===== config.mk =====
export PLATFORM = asap7
export DESIGN_NAME = serial_bit_feeder_flat
export DESIGN_NICKNAME = d
export VERILOG_FILES = /design/src/rtl/serial_bit_feeder_if.sv /design/src/rtl/serial_bit_feeder.sv /design/src/flat_wrapper.sv
export SDC_FILE = /design/constraint.sdc
export NUM_CORES = 1
export LEC_CHECK = 0
export BUFFER_PORTS_ARGS = -buffer_cell BUFx2_ASAP7_75t_R
export CORE_MARGIN = 1.5
export CORE_UTILIZATION = 23
export CORNER = BC
export CTS_CLUSTER_DIAMETER = 10
export DETAILED_ROUTE_END_ITERATION = 12
export PLACE_DENSITY = 0.41
export SLEW_MARGIN = 20
export SYNTH_ARGS = -nofsm -noshare
export SYNTH_HDL_FRONTEND = slang
export SYNTH_SLANG_ARGS = --single-unit

===== constraint.sdc =====
# times in ps, capacitances in fF
create_clock -name clk -period 270 [get_ports clk]
set_input_delay 13.5 -clock clk [delete_from_list [all_inputs] [get_ports clk]]
set_output_delay 13.5 -clock clk [all_outputs]
set_load 10 [all_outputs]

===== src/rtl/serial_bit_feeder_if.sv =====
// Handshake and serial-output bundle for serial_bit_feeder.
// The slave modport is the feeder side; the master modport is the word source / monitor side.
interface serial_bit_feeder_if #(
  parameter int DATA_W = 8
);
  logic [DATA_W-1:0] in_data;
  logic              in_valid;
  logic              in_ready;
  logic              x;
  logic              x_valid;
  logic              word_done;

  modport master (
    output in_data,
    output in_valid,
    input  in_ready,
    input  x,
    input  x_valid,
    input  word_done
  );

  modport slave (
    input  in_data,
    input  in_valid,
    output in_ready,
    output x,
    output x_valid,
    output word_done
  );
endinterface


===== src/rtl/serial_bit_feeder.sv =====
// Parallel-to-serial feeder: MSB-first, one bit per clock, with a one-word holding buffer.
// Optional feature: define SER_PARITY_EN to append an even-parity bit after each word's LSB.
module serial_bit_feeder #(
  parameter int DATA_W = 8
) (
  input  logic                 clk,
  input  logic                 rst_n,
  serial_bit_feeder_if.slave   bus
);

`ifdef SER_PARITY_EN
  localparam int FRAME_LEN = DATA_W + 1;
`else
  localparam int FRAME_LEN = DATA_W;
`endif
  localparam int CNT_W = $clog2(DATA_W + 1) + 1;
  localparam logic [CNT_W-1:0] LAST_CNT = CNT_W'(FRAME_LEN - 1);

  localparam logic [0:0] ST_IDLE  = 1'b0;
  localparam logic [0:0] ST_SHIFT = 1'b1;

  logic [0:0]           r_state;
  logic [CNT_W-1:0]     r_cnt;
  logic [FRAME_LEN-1:0] r_shreg;
  logic [DATA_W-1:0]    r_buf;
  logic                 r_buf_full;

  logic                 w_in_ready;
  logic                 w_accept;
  logic                 w_last;
  logic                 w_load_slot;
  logic                 w_bypass;
  logic                 w_load_buf;

  function automatic logic [FRAME_LEN-1:0] makeFrame(input logic [DATA_W-1:0] word);
`ifdef SER_PARITY_EN
    return {word, ^word};
`else
    return word;
`endif
  endfunction

  // Ready is purely registered, so the buffer can never be drained and refilled on one edge.
  assign w_in_ready  = !r_buf_full;
  assign w_accept    = bus.in_valid && w_in_ready;
  assign w_last      = (r_state == ST_SHIFT) && (r_cnt == LAST_CNT);
  assign w_load_slot = (r_state == ST_IDLE) || w_last;
  assign w_bypass    = w_load_slot && !r_buf_full && w_accept;
  assign w_load_buf  = w_load_slot && r_buf_full;

  always_ff @(posedge clk or negedge rst_n) begin
    if (!rst_n) begin
      r_buf      <= '0;
      r_buf_full <= 1'b0;
    end else if (w_load_buf) begin
      r_buf_full <= 1'b0;
    end else if (w_accept && !w_bypass) begin
      r_buf      <= bus.in_data;
      r_buf_full <= 1'b1;
    end
  end

  always_ff @(posedge clk or negedge rst_n) begin
    if (!rst_n) begin
      r_state <= ST_IDLE;
      r_cnt   <= '0;
      r_shreg <= '0;
    end else if (w_load_buf) begin
      r_state <= ST_SHIFT;
      r_cnt   <= '0;
      r_shreg <= makeFrame(r_buf);
    end else if (w_bypass) begin
      r_state <= ST_SHIFT;
      r_cnt   <= '0;
      r_shreg <= makeFrame(bus.in_data);
    end else if (w_load_slot) begin
      r_state <= ST_IDLE;
      r_cnt   <= '0;
      r_shreg <= '0;
    end else begin
      r_cnt   <= r_cnt + CNT_W'(1);
      r_shreg <= r_shreg << 1;
    end
  end

  assign bus.in_ready  = w_in_ready;
  assign bus.x         = (r_state == ST_SHIFT) ? r_shreg[FRAME_LEN-1] : 1'b0;
  assign bus.x_valid   = (r_state == ST_SHIFT);
  assign bus.word_done = w_last;

endmodule


===== src/flat_wrapper.sv =====
// flat-port wrapper written by rule: the top's interface ports become plain ports
module serial_bit_feeder_flat 
#(
  parameter int DATA_W = 8
)
  (clk, rst_n, bus_in_data, bus_in_valid, bus_in_ready, bus_x, bus_x_valid, bus_word_done);
  serial_bit_feeder_if #(.DATA_W(DATA_W)) bus_i ();
  input  logic clk;
  input  logic rst_n;
  input wire logic [$bits(bus_i.in_data)-1:0] bus_in_data;
  input wire logic [$bits(bus_i.in_valid)-1:0] bus_in_valid;
  output wire logic [$bits(bus_i.in_ready)-1:0] bus_in_ready;
  output wire logic [$bits(bus_i.x)-1:0] bus_x;
  output wire logic [$bits(bus_i.x_valid)-1:0] bus_x_valid;
  output wire logic [$bits(bus_i.word_done)-1:0] bus_word_done;
  assign bus_i.in_data = bus_in_data;
  assign bus_i.in_valid = bus_in_valid;
  assign bus_in_ready = bus_i.in_ready;
  assign bus_x = bus_i.x;
  assign bus_x_valid = bus_i.x_valid;
  assign bus_word_done = bus_i.word_done;
  serial_bit_feeder #(.DATA_W(DATA_W)) u_core (.clk(clk), .rst_n(rst_n), .bus(bus_i));
endmodule

### Word-level counts from Yosys, hierarchy flattened

Cells that the tools add are included.
Widths: inputs -> output; s select.

| word-level totals | value |
|---|---|
| input port bits | 11 |
| output and inout port bits | 4 |
| logic and storage cells | 33 |
| bits in registers | 23 |

| operators by class | value |
|---|---|
| reduce and logical (&&, ||, !) cells | 12 |
| add/sub/neg operators | 1 |
| muxes and demuxes | 12 |
| bitwise operators | 2 |
| equal/unequal tests | 1 |

Operators by type and width:

| kind | count |
|---|---|
| $mux 8 | 3 |
| $mux 5 | 3 |
| $logic_and 1x1->1 | 6 |
| $mux 1 | 6 |
| $add 5x1->5 const B | 1 |
| $eq 5x3->1 const B | 1 |
| $reduce_bool 3->1 | 1 |
| $logic_not 1->1 | 2 |
| $not 1->1 | 2 |
| $reduce_and 2->1 | 1 |
| $reduce_bool 2->1 | 1 |
| $logic_or 1x1->1 | 1 |

### Depth between registers and ports, before layout

Gate-level depths: netlist (run 1).

| logic depth | value |
|---|---|
| word-level depth | 9 |
| depth in mapped cells | 5 |
| gate-level depth less buffers | 3 |

### Worst setup path before layout (run 1)

No wires, ideal clock.

| timing path | value |
|---|---|
| kind | register -> register |
| from | reg u_core.r_buf_full |
| to | reg u_core.r_buf[1] |
| arrival time | 165.9 ps |
| setup slack | 88.5 ps |
| stages on the path, launching flop included | 6 |
| path buffers | 2 |
| library setup time | 15.5 ps |
| cells stage by stage | DFFASRHQNx1 -> BUFx6f -> AND2x4 -> OA211x2 -> BUFx6f -> OAI22x1 |

| between the ends | value |
|---|---|
| longest elaborated chain between the ends | 6 |
| elaborated cells on any way between the ends | 9 |
| those cells by class | bitwise: 1; reduce/logical: 8 |

Ends and longest elaborated chain:

| item | RTL line | RTL |
|---|---|---|
| start, declared | serial_bit_feeder.sv:26 | `logic r_buf_full;` |
| start signal, assigned | serial_bit_feeder.sv:54 | `r_buf_full <= 1'b0;` |
| start signal, assigned | serial_bit_feeder.sv:56 | `r_buf_full <= 1'b0;` |
| start signal, assigned | serial_bit_feeder.sv:59 | `r_buf_full <= 1'b1;` |
| $logic_not 1->1 | serial_bit_feeder.sv:44, serial_bit_feeder.sv:48 |  |
| $logic_and 1x1->1, on equally long branches | serial_bit_feeder.sv:48, serial_bit_feeder.sv:45 |  |
| $logic_and 1x1->1 | serial_bit_feeder.sv:48 | `assign w_bypass = w_load_slot && !r_buf_full && w_accept;` |
| $logic_not 1->1 | serial_bit_feeder.sv:57 | `end else if (w_accept && !w_bypass) begin` |
| $logic_and 1x1->1 | serial_bit_feeder.sv:57 |  |
| $reduce_and 2->1 (no source line) * | - |  |
| end signal, assigned | serial_bit_feeder.sv:58 | `r_buf <= bus.in_data;` |
| end, declared | serial_bit_feeder.sv:25 | `logic [DATA_W-1:0] r_buf;` |

Every way passes the cells marked *; elsewhere a longest branch is shown, timed or not.
A chain may end at the register's enable or synchronous reset.

### Final worst setup path (run 1)

| timing path | value |
|---|---|
| from | reg u_core.r_cnt[0] |
| to | out bus_word_done |

| between the ends | value |
|---|---|
| longest elaborated chain between the ends | 2 |

Ends and longest elaborated chain:

| item | RTL line | RTL |
|---|---|---|
| start, declared | serial_bit_feeder.sv:23 | `logic [CNT_W-1:0] r_cnt;` |
| start signal, assigned | serial_bit_feeder.sv:81 | `r_cnt <= r_cnt + CNT_W'(1);` |
| $eq 5x3->1 | serial_bit_feeder.sv:46 | `assign w_last = (r_state == ST_SHIFT) && (r_cnt == LAST_CNT);` |
| $logic_and 1x1->1 | serial_bit_feeder.sv:46 |  |
| end, declared | flat_wrapper.sv:15 | `output wire logic [$bits(bus_i.word_done)-1:0] bus_word_done;` |

No other way between the ends.

==> run_results.csv, run 1 <==
group,metric,value,unit
run_status,status,"complete, no violations",
floorplanning,pin_count,15,
drt,detail_route.drc_violations,0,
power,power.ir.vdd_worst,4020,uV
power,power_density,26900,nW/um2
clocking,clk_path_buf_depth,2,
clocking,cts.repair.resized,0,
synth,synth.yosys.warnings,1,
grt,grt_start_max_net_pins,24,
drt,drt-vias-per-instance,5.43,
worst_setup_path,timing.critical_path.arrival,195,ps
floorplanning,row_count,31,
place,detailedPlacementHpwl,222,um
hold_path,worst_hold_path_type,"input port to register",
cells_and_area,filler_cell_count,348,
cells_and_area,insertedDiodeCount,0,
worst_setup_path,setup.worst_path.class,"register to output pin",
synth,synthesis.instances,104,
grt,globalRoutem2Util,6.46,%
synth,synth_top_cells_by_area,"DFFASRHQNx1_ASAP7_75t_R, AOI21x1_ASAP7_75t_R, OA211x2_ASAP7_75t_R",
grt,grt_first_pass_wirelength,490,um
grt,global_route.overflow_total,0,
cells_and_area,postLayoutCellArea,21.3,um2
drt,dr_total_vias,1145,
grt,use_m3,5.07,%
cells_and_area,instances_no_fill,211,
grt,grtUsageTotal,2.80,%
place,routabilityCongestion,0.486,
synth,synth.ff_latch_count,23,
grt,use_m4,1.09,%
sta,finClkSkew,3.41,ps
drt,ant_nets,0,
clocking,tritoncts,"done",
synth,synth_area_leader,"DFFASRHQNx1_ASAP7_75t_R",
clocking,clk_pin_slew,29,ps
sta,total_negative_setup_slacks,0,ps
synth,synth_top_area_share,50.5,%
synth,synth_cell_type_count,25,
clocking,h-tree-depth,1,
worst_setup_path,biggest_fanout_along_the_worst_timing_path,14,
sta,min_period_over_period,77.2,%
synth,synth_seq_area_share,50.5,%
grt,grt.busiest_layer,"M2",
cells_and_area,layout_cell_share_with_drive_strength_beyond_1,32.9,%
worst_setup_path,end_kind,"output pin",
grt,number_of_global_route_vias_before_repair,1027,
place,placedInstanceArea,20.2,um2
cells_and_area,fin_util,29.5,%
clocking,clkSinkCount,23,
sta,finalCriticalPeriod,208,ps
clocking,worstSkewPairLatency,36,ps
cells_and_area,syn2layout_area_growth,23.4,%
flow_run,maxCapViolCount,0,
floorplanning,die_height,11.7,um
synth,post_synth_instance_area,17.3,um2
worst_setup_path,crit_path_start_kind,"register",
cells_and_area,nets,161,
worst_setup_path,critical_path_required,257,ps
drt,wire_per_inst,1.45,um
power,power.leakage,9.02,nW
sta,tightest_slew,78.3,ps
sta,finalMaxSlewViolations,0,
sta,max_freq,4.80,GHz
sta,report.final.hold_viol_count,0,
floorplanning,initial_cell_density_of_the_core,23.9,%
sta,setup_violations,0,
sta,max_slew_margin,75.5,%
sta,rsz0062_at_grt,"false",
synth,synthesis.area_per_instance,0.166,um2
floorplanning,fp.coreArea,72.3,um2
floorplanning,dieWidth,11.7,um
place,port_buffers,14,
place,post-place-cells,196,
drt,wl,307,um
drt,dr.first_iter.drc_count,11,
floorplanning,design.die.area,136,um2
drt,drtPass1Iterations,2,
clocking,total_clock_buffers_created_by_cts,3,
clocking,clockRootBuffer,"BUFx2_ASAP7_75t_R",
==> logic make-up after synthesis <==
kind of cell,Yosys count,synth area share [%]
compound gates,35,25.9
simple gates,24,13.0
flops,23,50.5
other cells,1,0.253
buf+inv,19,8.45
xor+xnor,2,1.86
==> power breakdown <==
part           internal [mW]  switching (mW)
clock network         0.0199          0.0396
logic                  0.122           0.150
registers              0.199          0.0427
total                  0.341           0.232
==> cell usage after synthesis <==
library cell and n:
AND3x1_ASAP7_75t_R 4, BUFx3_ASAP7_75t_R 1, AOI22x1_ASAP7_75t_R 6, AOI21x1_ASAP7_75t_R 9, XOR2x2_ASAP7_75t_R 1, OA211x2_ASAP7_75t_R 8
TIEHIx1_ASAP7_75t_R 1, NOR2x1_ASAP7_75t_R 3, DFFASRHQNx1_ASAP7_75t_R 23, OR3x2_ASAP7_75t_R 1, INVx1_ASAP7_75t_R 12, BUFx6f_ASAP7_75t_R 3
AND2x2_ASAP7_75t_R 2, OAI22x1_ASAP7_75t_R 6, XNOR2x2_ASAP7_75t_R 1, OA21x2_ASAP7_75t_R 1, OR2x2_ASAP7_75t_R 2, OAI21x1_ASAP7_75t_R 3
BUFx2_ASAP7_75t_R 2, AND2x4_ASAP7_75t_R 1, NAND3x1_ASAP7_75t_R 1, BUFx12f_ASAP7_75t_R 1, OR3x1_ASAP7_75t_R 2, OA22x2_ASAP7_75t_R 2
NAND2x1_ASAP7_75t_R 8
==> cells in the final DEF (no fill, tap or decap), drive strengths merged <==
master	count
XNOR2	1
TIEHI	23
NAND2	8
OR3	3
AOI22	6
BUF	30
XOR2	1
NOR2	3
OA21	1
OA22	2
AOI21	9
INV	12
OAI21	3
NAND3	1
DFFASRHQN	23
OA211	8
AND2	3
OR2	2
AND3	4
OAI22	6
==> worst paths after layout <==
path	end	start	depth (start not counted)	slack, ps
setup / recovery	bus_word_done	u_core.r_cnt[0]$_DFF_PN0_	4	62
hold / removal	u_core.r_buf[2]$_DFFE_PN0P_	bus_in_data[2]	4	2
setup reg to reg	u_core.r_buf[1]$_DFFE_PN0P_	u_core.r_cnt[0]$_DFF_PN0_	4	76
hold reg to reg	u_core.r_buf[7]$_DFFE_PN0P_	u_core.r_buf[7]$_DFFE_PN0P_	1	39
max in group asynchronous	u_core.r_cnt[2]$_DFF_PN0_	rst_n	3	245
min in group asynchronous	u_core.r_buf[2]$_DFFE_PN0P_	rst_n	3	5
==> critical path, cell delays in order (launching register included) <==
cell and delay [ps]:
DFFASRHQNx1_ASAP7_75t_R 56, OR3x2_ASAP7_75t_R 43, OR3x1_ASAP7_75t_R 26, INVx1_ASAP7_75t_R 6, BUFx2_ASAP7_75t_R 25
==> state kept, by name, summed over array words and instances, names as in the netlist <==
| name | count |
|---|---|
| u_core.r_buf | 8 |
| u_core.r_shreg | 8 |
| u_core.r_cnt | 5 |
| u_core.bus.x_valid | 1 |
| u_core.r_buf_full | 1 |
==> timing repair <==
action / in CTS / in global routing
setup buffers: 0 / 0
hold endpoints to repair: 39 / 0
hold buffers: 11 / 0
==> area by class of cell <==
| cell class | instances | area (um2) | share of cell area, % |
|---|---|---|---|
| clock buffers | 4 | 0.292 | 1.37 |
| inverters | 12 | 0.525 | 2.46 |
| multi-input cells | 61 | 7.04 | 33.1 |
| flip-flops and latches | 23 | 8.72 | 40.9 |
| well taps | 62 | 1.81 | 8.49 |
| tie cells | 23 | 1.01 | 4.72 |
| repair buffers | 26 | 1.91 | 8.97 |
==> layer usage <==
layer,wire (um),share of wire (%),up-vias
M1,-,-,423
M2,127,41,662
M3,145,47,47
M4,22,7.2,13
M5,12,3.9,0
M6,0,0,0
M7,0,0,-
==> stage by stage <==
step / setup WS [ps] / hold WS, ps / power [mW]
4_1_cts: 61.6 / 2.15 / 0.576
3_5_place_dp: 80.8 / 27.3 / 0.516
2_1_floorplan: 88.5 / -3.40 / 0.501
5_1_grt: 55.8 / 1.06 / 0.594
3_3_place_gp: 84.0 / 27.0 / 0.515
6_report: 61.6 / 2.04 / 0.573
Power figures use the tool's default switching activity.
==> run 2, diff against run 1 <==
--- a/config.mk
+++ b/config.mk
@@ -11,7 +11,7 @@
 export CORNER = BC
 export CTS_CLUSTER_DIAMETER = 10
 export DETAILED_ROUTE_END_ITERATION = 12
-export PLACE_DENSITY = 0.41
+export PLACE_DENSITY = 0.43
 export SLEW_MARGIN = 20
 export SYNTH_ARGS = -nofsm -noshare
 export SYNTH_HDL_FRONTEND = slang
==> constraint.sdc (replaced) <==
# times in ps, capacitances in fF
create_clock -name clk -period 171 [get_ports clk]
set_input_delay 8.55 -clock clk [delete_from_list [all_inputs] [get_ports clk]]
set_output_delay 8.55 -clock clk [all_outputs]
set_load 10 [all_outputs]
==> run 2 against run 1 <==
Critical path depth stayed put. Flip-flop and latch count unchanged. Total power rose by 72%. Via count up 4.5%. Hold slack got worse by 0.89 ps. Register-to-register slack worse by 70 ps. Final area rose by 8.7%. Largest cell class unchanged. Largest power group unchanged.
==> run_results.csv, run 2 (synthesis gave the netlist of run 1 again) <==
group,metric,value,unit
clocking,worstSkewPairLatency,37,ps
place,placedInstanceArea,21.1,um2
worst_setup_path,critical_path.n_buffers_inverters,2,
floorplanning,fp.coreArea,72.3,um2
floorplanning,die_height,11.7,um
worst_setup_path,end_kind,"output pin",
cells_and_area,postLayoutCellArea,23.2,um2
worst_setup_path,critical_path_required,162,ps
place,placement.setup.worst_slack,16.5,ps
worst_setup_path,slowest_delay,48,ps
grt,grt_start_max_net_pins,24,
place,routabilityCongestion,0.499,
drt,drtPass1Iterations,2,
cells_and_area,layout_top_registers,"u_core.r_buf x8, u_core.r_shreg x8, u_core.r_cnt x5",
cells_and_area,final_common_cell,"BUFx2_ASAP7_75t_R",
power,power.ir.vdd_worst,6800,uV
floorplanning,row_count,31,
clocking,clockRootBuffer,"BUFx2_ASAP7_75t_R",
clocking,total_clock_buffers_created_by_cts,3,
floorplanning,initial_cell_density_of_the_core,23.9,%
sta,min_period_over_period,96.8,%
place,port_buffers,14,
cells_and_area,insertedDiodeCount,0,
worst_setup_path,setup.worst_path.class,"register to output pin",
run_status,status,"complete, no violations",
place,detailedPlacementHpwl,236,um
sta,rsz0062_at_grt,"true",
drt,wl_m2,128,um
clocking,clkSinkCount,23,
sta,finalCriticalPeriod,166,ps
drt,route.m3.wl,167,um
sta,finalMaxSlewViolations,0,
worst_setup_path,timing.critical_path.arrival,157,ps
clocking,clk_path_buf_depth,2,
floorplanning,pin_count,15,
drt,wire_per_inst,1.41,um
drt,detailroute.wirelength.m4,21,um
clocking,h-tree-depth,1,
sta,report.final.hold_viol_count,0,
cells_and_area,layout.cells.most_common_list,"BUFx2_ASAP7_75t_R, DFFASRHQNx1_ASAP7_75t_R, TIEHIx1_ASAP7_75t_R, BUFx3_ASAP7_75t_R, INVx1_ASAP7_75t_R",
worst_setup_path,critical_path.top_delay_family,"flip-flops",
worst_setup_path,crit_path_start_kind,"register",
sta,max_slew_margin,75.3,%
flow_run,maxCapViolCount,0,
floorplanning,dieWidth,11.7,um
worst_setup_path,critical_path.slowest_cell,"DFFASRHQNx1_ASAP7_75t_R",
floorplanning,design.die.area,136,um2
drt,detail_route.drc_violations,0,
drt,ant_nets,0,
place,post-place-cells,205,
cells_and_area,syn2layout_area_growth,34.1,%
hold_path,worst_hold_path_type,"input port to register",
sta,tightest_slew,79.2,ps
power,power_density,42500,nW/um2
drt,wl,326,um
cells_and_area,filler_cell_count,354,
sta,setup_violations,0,
drt,dr_total_vias,1196,
worst_setup_path,crit_path_cell_trace,"OR3x2 -> OR3x1 -> INVx1 -> BUFx6f",
power,power.leakage,10.8,nW
drt,drt-vias-per-instance,5.18,
grt,grt_first_pass_wirelength,533,um
sta,finClkSkew,3.44,ps
clocking,clk_pin_slew,28,ps
grt,number_of_global_route_vias_before_repair,1192,
sta,final.setup.worst_slack,5.43,ps
cells_and_area,instances_no_fill,231,
worst_setup_path,biggest_fanout_along_the_worst_timing_path,2,
sta,max_freq,6.04,GHz
drt,dr.first_iter.drc_count,4,
grt,grtUsageTotal,3.04,%
cells_and_area,nets,181,
clocking,tritoncts,"done",
cells_and_area,layout_cell_share_with_drive_strength_beyond_1,42.0,%
grt,global_route.overflow_total,0,
-- run 2: cell count changes in the layout (fill, tap and decap cells not counted) --
cell / previous run / this run
BUFx3_ASAP7_75t_R: 1 / 13
BUFx2_ASAP7_75t_R: 29 / 35
BUFx6f_ASAP7_75t_R: 0 / 2
INVx1_ASAP7_75t_R: 12 / 11
INVx2_ASAP7_75t_R: 0 / 1
NAND2x1_ASAP7_75t_R: 8 / 7
NAND2x2_ASAP7_75t_R: 0 / 1
-- run 2: cell type report --
class | instances | area (um2) | share of cell area, %
repair buffers | 46 | 3.69 | 15.9
multi-input cells | 61 | 7.10 | 30.7
tie cells | 23 | 1.01 | 4.35
flip-flops and latches | 23 | 8.72 | 37.7
well taps | 62 | 1.81 | 7.81
inverters | 12 | 0.539 | 2.33
clock buffers | 4 | 0.292 | 1.26
-- run 2: worst reg2reg max path: cells and delay by family, from the launching register on --
kind	cells	stage delay [ps]
compound gates	2	38
buf+inv	2	39
flops	1	48
simple gates	1	28
-- run 2: final timing paths --
| check | slack (ps) | start | cells past startpoint | end |
|---|---|---|---|---|
| max | 5 | u_core.r_cnt[0]$_DFF_PN0_ | 4 | bus_word_done |
| min | 1 | bus_in_valid | 4 | u_core.bus.x_valid$_DFFE_PN0P_ |
| max in group asynchronous | 137 | rst_n | 4 | u_core.r_buf_full$_DFFE_PN0P_ |
| min in group asynchronous | 10 | rst_n | 4 | u_core.r_buf[2]$_DFFE_PN0P_ |
| max reg2reg | 6 | u_core.r_cnt[0]$_DFF_PN0_ | 5 | u_core.r_buf[5]$_DFFE_PN0P_ |
| min reg2reg | 39 | u_core.r_buf[6]$_DFFE_PN0P_ | 1 | u_core.r_buf[6]$_DFFE_PN0P_ |
-- run 2: per-stage QoR --
stage               utilization, %  power, mW  hold WS [ps]  setup TNS [ps]
floorplan                        -      0.791         -8.35            -121
global placement              29.2      0.864          21.2               0
detailed placement            29.2      0.867          21.7               0
CTS                           31.9      0.998         0.586               0
global route                  32.0       1.03          1.26          -0.584
finish                        32.0      0.984          1.15               0
-- run 2: report_power, final --
part	switching, mW	internal, mW	leakage, nW
logic	0.271	0.254	8.01
registers	0.0517	0.314	2.65
clock network	0.0625	0.0314	0.174
-- run 2: repair_timing --
action	4_1_cts	5_1_grt
endpoints found under the setup margin	2	2
gates resized for setup	3	2
gates cloned	0	0
hold endpoints to repair	39	6
hold buffers	17	1
setup buffers	4	1
pin swaps	2	3
-- run 2: routing by layer --
layer	vias up	GRT usage [%]	part of all wire, %
M7	-	0	0
M6	0	0	0
M5	0	0.849	2.8
M4	8	1.50	6.4
M3	37	6.08	51
M2	688	6.37	39
M1	463	-	-
